<file path="config.mk">
export PLATFORM = ihp-sg13g2
export DESIGN_NAME = gol_gen_scheduler
export DESIGN_NICKNAME = d
export VERILOG_FILES = /design/src/rtl/gol_gen_scheduler_pkg.sv /design/src/rtl/gol_gen_scheduler_frame_divider.sv /design/src/rtl/gol_gen_scheduler.sv
export SDC_FILE = /design/constraint.sdc
export NUM_CORES = 1
export LEC_CHECK = 0
export ABC_CLOCK_PERIOD_IN_PS = 2500
export BUFFER_PORTS_ARGS = -buffer_cell sg13g2_buf_4
export CAP_MARGIN = 20
export CORE_MARGIN = 25
export CORE_UTILIZATION = 56
export CTS_BUF_LIST = sg13g2_buf_4
export CTS_CLUSTER_DIAMETER = 200
export DETAILED_ROUTE_END_ITERATION = 10
export PLACE_DENSITY = 0.89
export REMOVE_ABC_BUFFERS = 1
export SLEW_MARGIN = 10
export SYNTH_ARGS = -nofsm -noshare
export SYNTH_HDL_FRONTEND = slang
export SYNTH_SLANG_ARGS = --single-unit
</file>
<file path="constraint.sdc">
create_clock -name clk -period 2.5 [get_ports clk]
set_clock_uncertainty 0.2 [all_clocks]
set_input_delay 0.125 -clock clk [delete_from_list [all_inputs] [get_ports clk]]
set_output_delay 0.125 -clock clk [all_outputs]
set_load 0.005 [all_outputs]
</file>
<file path="src/rtl/gol_gen_scheduler_pkg.sv">
// Shared scheduler definitions: FSM state encodings and debug state width.
// Imported by the scheduler top and its frame divider.
package gol_gen_scheduler_pkg;

  localparam int SCHED_STATE_W = 3;

  localparam logic [SCHED_STATE_W-1:0] S_WAIT_INIT = 3'd0;
  localparam logic [SCHED_STATE_W-1:0] S_IDLE      = 3'd1;
  localparam logic [SCHED_STATE_W-1:0] S_START     = 3'd2;
  localparam logic [SCHED_STATE_W-1:0] S_BUSY      = 3'd3;
  localparam logic [SCHED_STATE_W-1:0] S_SWAP      = 3'd4;

endpackage

</file>
<file path="src/rtl/gol_gen_scheduler_frame_divider.sv">
// Frame divider: counts SOFs while running and emits a registered 1-cycle tick every
// max(rate,1) frames; counter holds while paused and clears while the engine is uninitialised.
module gol_gen_scheduler_frame_divider #(
  parameter int RATE_W = 8
) (
  input  logic              clk,
  input  logic              rst,
  input  logic              clr_i,
  input  logic              sof_i,
  input  logic              run_i,
  input  logic [RATE_W-1:0] rate_i,
  output logic              tick_o
);

  logic [RATE_W-1:0] frame_cnt_q, frame_cnt_d;
  logic [RATE_W-1:0] limit;
  logic              tick_q, tick_d;

  // Compare with >= so a rate lowered below the current count ticks on the next SOF.
  always_comb begin
    limit       = (rate_i == '0) ? '0 : rate_i - 1'b1;
    frame_cnt_d = frame_cnt_q;
    tick_d      = 1'b0;
    if (clr_i) begin
      frame_cnt_d = '0;
    end else if (sof_i && run_i) begin
      if (frame_cnt_q >= limit) begin
        frame_cnt_d = '0;
        tick_d      = 1'b1;
      end else begin
        frame_cnt_d = frame_cnt_q + 1'b1;
      end
    end
  end

  always_ff @(posedge clk or posedge rst) begin
    if (rst) begin
      frame_cnt_q <= '0;
      tick_q      <= 1'b0;
    end else begin
      frame_cnt_q <= frame_cnt_d;
      tick_q      <= tick_d;
    end
  end

  assign tick_o = tick_q;

endmodule

</file>
<file path="src/rtl/gol_gen_scheduler.sv">
// Paces the GoL engine against video frames: starts one generation per tick or step,
// waits for engine_done, and swaps display/compute banks only at vblank entry.
module gol_gen_scheduler
  import gol_gen_scheduler_pkg::*;
#(
  parameter int RATE_W = 8,
  parameter int GEN_W  = 16,
  parameter int OVR_W  = 8
) (
  input  logic                     clk,
  input  logic                     rst,
  input  logic                     init_done,
  input  logic                     video_sof,
  input  logic                     vblank_start,
  input  logic                     run,
  input  logic                     step,
  input  logic [RATE_W-1:0]        rate,
  output logic                     engine_start,
  input  logic                     engine_done,
  output logic                     ram_select,
  output logic [GEN_W-1:0]         gen_count,
  output logic [OVR_W-1:0]         overrun_cnt,
  output logic [SCHED_STATE_W-1:0] sched_state
);

  logic                     tick;
  logic [SCHED_STATE_W-1:0] state_q, state_d;
  logic                     start_q, start_d;
  logic                     ram_sel_q, ram_sel_d;
  logic [GEN_W-1:0]         gen_q, gen_d;
  logic [OVR_W-1:0]         ovr_q, ovr_d;
  logic                     step_pend_q, step_pend_d;

  gol_gen_scheduler_frame_divider #(.RATE_W(RATE_W)) u_div (
    .clk    (clk),
    .rst    (rst),
    .clr_i  (~init_done),
    .sof_i  (video_sof),
    .run_i  (run),
    .rate_i (rate),
    .tick_o (tick)
  );

  always_comb begin
    state_d     = state_q;
    ram_sel_d   = ram_sel_q;
    gen_d       = gen_q;
    ovr_d       = ovr_q;
    step_pend_d = step_pend_q;
    // A tick that cannot be served immediately is a missed deadline.
    if (tick && (state_q != S_IDLE) && (ovr_q != '1)) begin
      ovr_d = ovr_q + 1'b1;
    end
    if (!init_done) begin
      state_d     = S_WAIT_INIT;
      step_pend_d = 1'b0;
    end else begin
      case (state_q)
        S_WAIT_INIT: state_d = S_IDLE;
        S_IDLE:      if (tick || step_pend_q) state_d = S_START;
        S_START:     state_d = S_BUSY;
        S_BUSY:      if (engine_done) state_d = S_SWAP;
        S_SWAP: begin
          if (vblank_start) begin
            state_d   = S_IDLE;
            ram_sel_d = ~ram_sel_q;
            gen_d     = gen_q + 1'b1;
          end
        end
        default:     state_d = S_WAIT_INIT;
      endcase
      if (state_d == S_START) begin
        step_pend_d = 1'b0;
      end else if (step && !run) begin
        step_pend_d = 1'b1;
      end
    end
    start_d = (state_d == S_START);
  end

  always_ff @(posedge clk or posedge rst) begin
    if (rst) begin
      state_q     <= S_WAIT_INIT;
      start_q     <= 1'b0;
      ram_sel_q   <= 1'b0;
      gen_q       <= '0;
      ovr_q       <= '0;
      step_pend_q <= 1'b0;
    end else begin
      state_q     <= state_d;
      start_q     <= start_d;
      ram_sel_q   <= ram_sel_d;
      gen_q       <= gen_d;
      ovr_q       <= ovr_d;
      step_pend_q <= step_pend_d;
    end
  end

  assign engine_start = start_q;
  assign ram_select   = ram_sel_q;
  assign gen_count    = gen_q;
  assign overrun_cnt  = ovr_q;
  assign sched_state  = state_q;

endmodule

</file>
==> results.rst, run 1 <==
.. list-table::
   :header-rows: 1

   * - Metric
     - Value
   * - IO Count
     - 45
   * - Avg Inst Size Synth
     - 16.70 um2
   * - Skew-Pair Late Insertion Delay
     - 0.22 ns
   * - Layout cell share with drive strength beyond 1
     - 0.2049
   * - Height of the die
     - 131.7 um
   * - DR pass1 iterations
     - 4
   * - Max-slew violation total from the final report
     - 0
   * - Commonest cells in the netlist
     - 39 x dfrbpq_1, 26 x nand2_1, 18 x inv_1
   * - Sequential cell area fraction in the yosys report
     - 0.5107
   * - Kind of end point of the critical path
     - register
   * - Power after layout
     - 1.221 mW
   * - Cell types occupying the most area after synthesis
     - dfrbpq_1 51%, xnor2_1 6.2%, nand2_1 5.0%
   * - Final non-filler cell total
     - 288
   * - Class of the worst hold path
     - in2reg
   * - Pins over their fanout limit
     - 0
   * - Largest area contributor in the netlist
     - dfrbpq_1
   * - # Max-Cap Violations
     - 0
   * - Antenna violations before repair
     - 0
   * - Largest net degree at the start of global routing
     - 9
   * - Sum of negative setup slack
     - 0 ns
   * - Mapped cell area
     - 3741 um2
   * - Highest fanout seen on the critical path
     - 6
   * - # clock sinks
     - 39
   * - Compound-Gate Fraction of Synth Area
     - 0.1057
   * - Post-detail-place hpwl
     - 5.352 mm
   * - Summed area of non-filler cells in the final layout
     - 4636 um2
   * - First-pass GRT wire length
     - 11.40 mm
   * - Mux cell area share after synthesis
     - 0
   * - Final Routed Wirelength
     - 7.105 mm
   * - Type of the worst setup path
     - in2reg
   * - Drt first-iter violations
     - 111
   * - Clock tree from TritonCTS
     - done
   * - Global route total overflow
     - 0
   * - Post-detailed-route wirelength per cell
     - 24.67 um
   * - Parity-gate share of the synthesized area counting xor and xnor cells
     - 0.09700
   * - Worst slew margin relative to its limit
     - 0.8772
   * - Outcome
     - complete, no violations
   * - RSZ-0062 raised after global routing
     - no
   * - Maximum clock frequency
     - 486.6 MHz
   * - Final clock period utilization by the worst path
     - 0.8220
   * - FF+latch count, synth
     - 39
   * - Flop-to-flop setup slack
     - 0.52 ns
   * - Yosys warning count
     - 1
   * - Worst Max-Slew Pin Slew
     - 0.3080 ns
   * - Port Buffers
     - 44
   * - Vias per cell
     - 6.038
   * - Final Setup Violations
     - 0
   * - Placer's final routability congestion estimate
     - 0.5142
   * - Core area
     - 6439 um2
   * - Clock input transition at the sequential cells of the worst setup and hold paths
     - 0.04 ns
   * - ANT cells
     - 0
   * - Fraction of the mapped netlist area in simple logic gates
     - 0.2464
   * - Standard-cell row count
     - 21
   * - Cell Pwr Density
     - 263.4 nW/um2
   * - Category of the worst setup path launch point
     - input port
   * - Filler instances
     - 275
   * - Pleak
     - 148.1 nW
   * - Via Count
     - 1,739
   * - Number of distinct library cells after synthesis
     - 30
   * - Die Outline Area
     - 17,350 um2
   * - Required time of the worst setup path
     - 2.40 ns
   * - H-tree Lvls
     - 3
   * - Area of placed instances
     - 4385 um2
   * - Final worst hold slack
     - 0.04381 ns
   * - Total Routing Usage GR
     - 0.05770
   * - Post-detailed-route DRC marker count
     - 0
   * - Main combinational cell family by area after synthesis
     - simple AND/OR/NAND/NOR gates
   * - Number of gates resized after cts
     - 0
   * - CTS max path bufs
     - 2
   * - Library cell with the highest instance count after synthesis
     - dfrbpq_1
   * - Peak supply drop
     - 1580 uV
   * - Width of the chip
     - 131.7 um
   * - Post-synth top flop
     - dfrbpq_1
   * - Via count of the first global-routing pass
     - 1,758
   * - CTS root buf
     - buf_4
   * - Critical Path AT
     - 1.95 ns
   * - Growth of design area from synthesis to finish
     - 23.91%
   * - Cells after synthesis
     - 224
   * - Top-area cell type share of the netlist area
     - 0.5107
   * - Number of cells in the design after placement
     - 271
   * - Antenna viol nets, final
     - 0
   * - Number of well taps
     - 0
   * - Starting density of the core
     - 0.5810
   * - Final count of hold timing violations
     - 0
   * - Final critical path time including I/O delays and setup
     - 2.055 ns
   * - Total Nets Final
     - 305
   * - Num CTS Buffers
     - 9
-- metal layers --
layer	GRT usage	wire, um	share of wire
Metal4	0.0007891	143	0.020
Metal3	0.08029	2840	0.40
Metal2	0.1591	4121	0.58
Metal5	0	0	0
-- cell usage in the layout, fill, tap and decap left out --
cell type / Yosys / final
a22oi_1: 2 / 2
nor3_1: 12 / 12
nand3b_1: 2 / 2
nor4_1: 3 / 3
xnor2_1: 16 / 16
buf_1: 2 / 6
nor2_1: 16 / 16
nand2b_2: 1 / 1
o21ai_1: 12 / 12
dlygate4sd3_1: 0 / 7
nor2b_1: 4 / 4
nand4_1: 5 / 5
nor3_2: 1 / 1
and2_1: 2 / 2
and3_1: 2 / 2
nand2b_1: 7 / 7
a221oi_1: 4 / 4
nand2_1: 26 / 26
nor4_2: 2 / 2
buf_4: 0 / 53
inv_1: 18 / 19
xor2_1: 9 / 9
or3_1: 3 / 3
inv_2: 2 / 2
dfrbpq_1: 39 / 39
and4_1: 2 / 2
a21o_1: 7 / 7
or4_1: 2 / 2
nand3_1: 8 / 8
or2_1: 1 / 1
a21oi_1: 13 / 13
-- where the power goes --
| part | total [mW] | switching [mW] | internal, mW |
|---|---|---|---|
| registers | 0.871 | 0.0140 | 0.857 |
| clock network | 0.265 | 0.132 | 0.133 |
| logic | 0.0859 | 0.0401 | 0.0457 |
-- through the flow --
stage / setup WS, ns / util
after floorplan: 0.8001 / -
after global placement: 0.6906 / 0.6810
after detailed placement: 0.5864 / 0.6810
after CTS: 0.4879 / 0.7199
after global routing: 0.3665 / 0.7199
final: 0.4450 / 0.7199
-- critical path: stages --
cell and delay, ns:
dlygate4sd3_1 0.35, buf_4 0.10, inv_2 0.06, nor4_2 0.28, and4_1 0.24, and2_1 0.17
nand3_1 0.30, nor4_2 0.18, xor2_1 0.13
-- area by class of cell --
type / count / area (um2) / share of cell area
flip-flops and latches: 39 / 1911 / 0.4121
multi-input cells: 162 / 1680 / 0.3624
repair buffers: 57 / 796.5 / 0.1718
clock buffers: 9 / 130.6 / 0.02818
inverters: 20 / 112.5 / 0.02427
clock inverters: 1 / 5.443 / 0.001174
-- worst paths after layout --
check                               startpoint                   end  depth (start not counted)
worst max-delay path                 init_done         gen_count[13]                          9
worst min-delay path                       run  u_div.frame_cnt_q[0]                          5
worst max register to register  sched_state[1]         gen_count[13]                          7
worst min register to register   gen_count[15]         gen_count[15]                          1
max in group asynchronous                  rst        sched_state[0]                          4
min in group asynchronous                  rst          gen_count[9]                          2
-- registers in the layout, indices dropped and copies added, names as in the netlist --
signal             count
u_div.frame_cnt_q      8
gen_count             16
overrun_cnt            8
engine_start           1
u_div.tick_o           1
step_pend_q            1
ram_select             1
sched_state            3
-- cells by family (layout without fill, tap and decap cells) --
family | after synthesis | in the layout
simple gates | 99 | 99
compound gates | 38 | 38
buf+inv | 23 | 87
flops | 39 | 39
xor+xnor | 25 | 25
-- repair_timing --
action / in CTS / in global routing
endpoints found under the hold margin: 10 / 0
setup buffers: 0 / 0
hold buffers: 7 / 0
(Power assumes the default switching activity.)
==> inputs of run 2 (changes only) <==
--- a/config.mk
+++ b/config.mk
@@ -5,7 +5,7 @@
 export SDC_FILE = /design/constraint.sdc
 export NUM_CORES = 1
 export LEC_CHECK = 0
-export ABC_CLOCK_PERIOD_IN_PS = 2500
+export ABC_CLOCK_PERIOD_IN_PS = 2150
 export BUFFER_PORTS_ARGS = -buffer_cell sg13g2_buf_4
 export CAP_MARGIN = 20
 export CORE_MARGIN = 25
==> constraint.sdc (replaced) <==
create_clock -name clk -period 2.15 [get_ports clk]
set_clock_uncertainty 0.2 [all_clocks]
set_input_delay 0.1075 -clock clk [delete_from_list [all_inputs] [get_ports clk]]
set_output_delay 0.1075 -clock clk [all_outputs]
set_load 0.005 [all_outputs]
==> run 2 against run 1 <==
  * Core utilization rose by 0.48 points
  * Clock-buffer cell count did not move
  * Total power up 17%
  * Register-to-register slack got worse by 0.21 ns
  * Non-clock buffer count up 3
  * Largest power group unchanged
  * Highest routed layer unchanged
==> results.rst, run 2 (same netlist as run 1, synthesis figures left out) <==
.. list-table::
   :header-rows: 1

   * - Metric
     - Value
   * - Clock tree from TritonCTS
     - done
   * - Final count of hold timing violations
     - 0 (unchanged)
   * - Antenna viol nets, final
     - 0 (unchanged)
   * - Count of cells along the worst hold path
     - 4 (-1)
   * - Peak supply drop
     - 3977 uV (+150%)
   * - Global route total overflow
     - 0 (unchanged)
   * - Most common library cell in the layout ignoring fill and taps
     - buf_4
   * - ANT cells
     - 0 (unchanged)
   * - Outcome
     - complete, no violations
   * - DR pass1 iterations
     - 4 (unchanged)
   * - Type of the worst setup path
     - in2reg
   * - Class of the worst hold path
     - in2reg
   * - Post-detailed-route wirelength per cell
     - 23.86 um (-3.3%)
   * - # Max-Cap Violations
     - 0 (unchanged)
   * - Kind of end point of the critical path
     - register
   * - Port Buffers
     - 44 (unchanged)
   * - Skew-Pair Late Insertion Delay
     - 0.23 ns (about the same)
   * - Worst Max-Slew Pin Slew
     - 0.3470 ns (+0.03901 ns)
   * - Placer's final routability congestion estimate
     - 0.5050 (-1.8%)
   * - Highest fanout seen on the critical path
     - 6 (unchanged)
   * - Antenna violations before repair
     - 0 (unchanged)
   * - Drt first-iter violations
     - 133 (+20%)
   * - Number of well taps
     - 0 (unchanged)
   * - Final critical path time including I/O delays and setup
     - 1.903 ns
   * - Worst Hold Launch
     - rate[7]
   * - First-pass GRT wire length
     - 11.20 mm (-1.8%)
   * - Final Routed Wirelength
     - 6.943 mm (-2.3%)
   * - Via count of the first global-routing pass
     - 1,705 (-3.0%)
   * - Most frequent cells in the layout
     - 53 x buf_4, 39 x dfrbpq_1, 26 x nand2_1
   * - Cell Pwr Density
     - 305.1 nW/um2 (+16%)
   * - Num CTS Buffers
     - 9 (unchanged)
   * - Summed area of non-filler cells in the final layout
     - 4667 um2 (+0.67%)
   * - Hold-fix buffers at CTS
     - 8 (+1)
   * - RSZ-0062 raised after global routing
     - no
   * - Vias per cell
     - 5.973 (-1.1%)
   * - Reg2reg end
     - gen_count[15]
   * - Post-detail-place hpwl
     - 5.411 mm (+1.1%)
   * - Filler instances
     - 288 (+4.7%)
   * - Number of cell instances on the worst register-to-register path
     - 7 (unchanged)
   * - Required time of the worst setup path
     - 2.05 ns (-0.35 ns)
   * - Final Setup Violations
     - 0 (unchanged)
   * - Pins over their fanout limit
     - 0 (unchanged)
   * - Pleak
     - 142.8 nW (-3.6%)
   * - H-tree Lvls
     - 3 (unchanged)
   * - Critical Path AT
     - 1.81 ns (-0.14 ns)
   * - Via Count
     - 1,738 (-0.058%)
   * - Max-slew violation total from the final report
     - 0 (unchanged)
   * - Total Nets Final
     - 308 (+0.98%)
   * - Endpoint of the worst hold-timing path
     - u_div.tick_o
   * - Flip-flop count of the largest register, all copies and words added
     - 16 (unchanged)
   * - Standard-cell row count
     - 21 (unchanged)
   * - Flop-to-flop setup slack
     - 0.31 ns (-0.21 ns)
   * - Final clock period utilization by the worst path
     - 0.8849
   * - Total Routing Usage GR
     - 0.05690 (-0.0008046)
   * - Growth of design area from synthesis to finish
     - 24.73%
   * - Sum of negative setup slack
     - 0 ns (unchanged)
   * - Source of the worst register-to-register timing path
     - sched_state[1]
   * - CTS root buf
     - buf_4
   * - Largest net degree at the start of global routing
     - 9 (unchanged)
   * - Maximum clock frequency
     - 525.6 MHz
   * - # clock sinks
     - 39 (unchanged)
   * - Worst slew margin relative to its limit
     - 0.8616 (-0.01556)
   * - Layout cell share with drive strength beyond 1
     - 0.2027 (-0.002112)
   * - Final worst hold slack
     - 0.02184 ns (-0.02197 ns)
   * - Setup Fix Bufs, Post-CTS
     - 0 (unchanged)
   * - IO Count
     - 45 (unchanged)
   * - Core area
     - 6439 um2 (unchanged)
   * - Area of placed instances
     - 4400 um2 (+0.33%)
   * - Die Outline Area
     - 17,350 um2 (unchanged)
   * - Clock input transition at the sequential cells of the worst setup and hold paths
     - 0.04 ns (about the same)
   * - Post-detailed-route DRC marker count
     - 0 (unchanged)
   * - Starting density of the core
     - 0.5810 (unchanged)
   * - CTS max path bufs
     - 2 (unchanged)
   * - Width of the chip
     - 131.7 um (unchanged)
   * - Height of the die
     - 131.7 um (unchanged)
   * - Category of the worst setup path launch point
     - input port
   * - Number of gates resized after cts
     - 0 (unchanged)
-- run 2: cell types whose count changed in the layout (fill, tap and decap cells not counted), sizes merged --
| cell | previous run | this run |
|---|---|---|
| buf | 59 | 61 |
| dlygate4sd3 | 7 | 8 |
-- run 2: layout make-up --
cell class | instances | area (um2) | share of cell area
clock buffers | 9 | 130.6 | 0.02799
clock inverters | 1 | 5.443 | 0.001166
inverters | 20 | 112.5 | 0.02411
multi-input cells | 162 | 1680 | 0.3600
flip-flops and latches | 39 | 1911 | 0.4094
repair buffers | 60 | 827.4 | 0.1773
-- run 2: per-stage QoR --
step                cells  setup WS (ns)  power, mW    util
floorplan             221         0.4501      1.062       -
CTS                   291         0.2607      1.426  0.7247
global route          291         0.1257      1.461  0.7247
global placement      273         0.3897      1.110  0.6833
detailed placement    273         0.3357      1.113  0.6833
finish                291         0.2474      1.424  0.7247
-- run 2: power breakdown --
part	total, mW	internal, mW	switching, mW
Clock	0.312	0.155	0.157
Sequential	1.01	0.996	0.0159
Combinational	0.100	0.0544	0.0459
-- run 2: worst max path at each step --
| stage | to | slack [ns] | start |
|---|---|---|---|
| after floorplan | gen_count[12] | 0.45 | sched_state[1] |
| after global placement | gen_count[12] | 0.39 | sched_state[1] |
| after global routing | gen_count[15] | 0.13 | init_done |
| after CTS | gen_count[12] | 0.26 | init_done |
| after detailed placement | gen_count[12] | 0.34 | sched_state[1] |
| final | gen_count[15] | 0.25 | init_done |
-- run 2: per-layer routing --
metal | routed length [um] | global-route usage
Metal4 | 71 | 0
Metal5 | 0 | 0
Metal3 | 2739 | 0.07705
Metal2 | 4133 | 0.1604
-- run 2: worst max-delay path: stages --
cell and delay [ns]:
dlygate4sd3_1 0.35, buf_4 0.10, inv_2 0.06, nor4_2 0.17
and4_1 0.21, and2_1 0.17, nand3_1 0.33, nor3_2 0.17
xor2_1 0.13
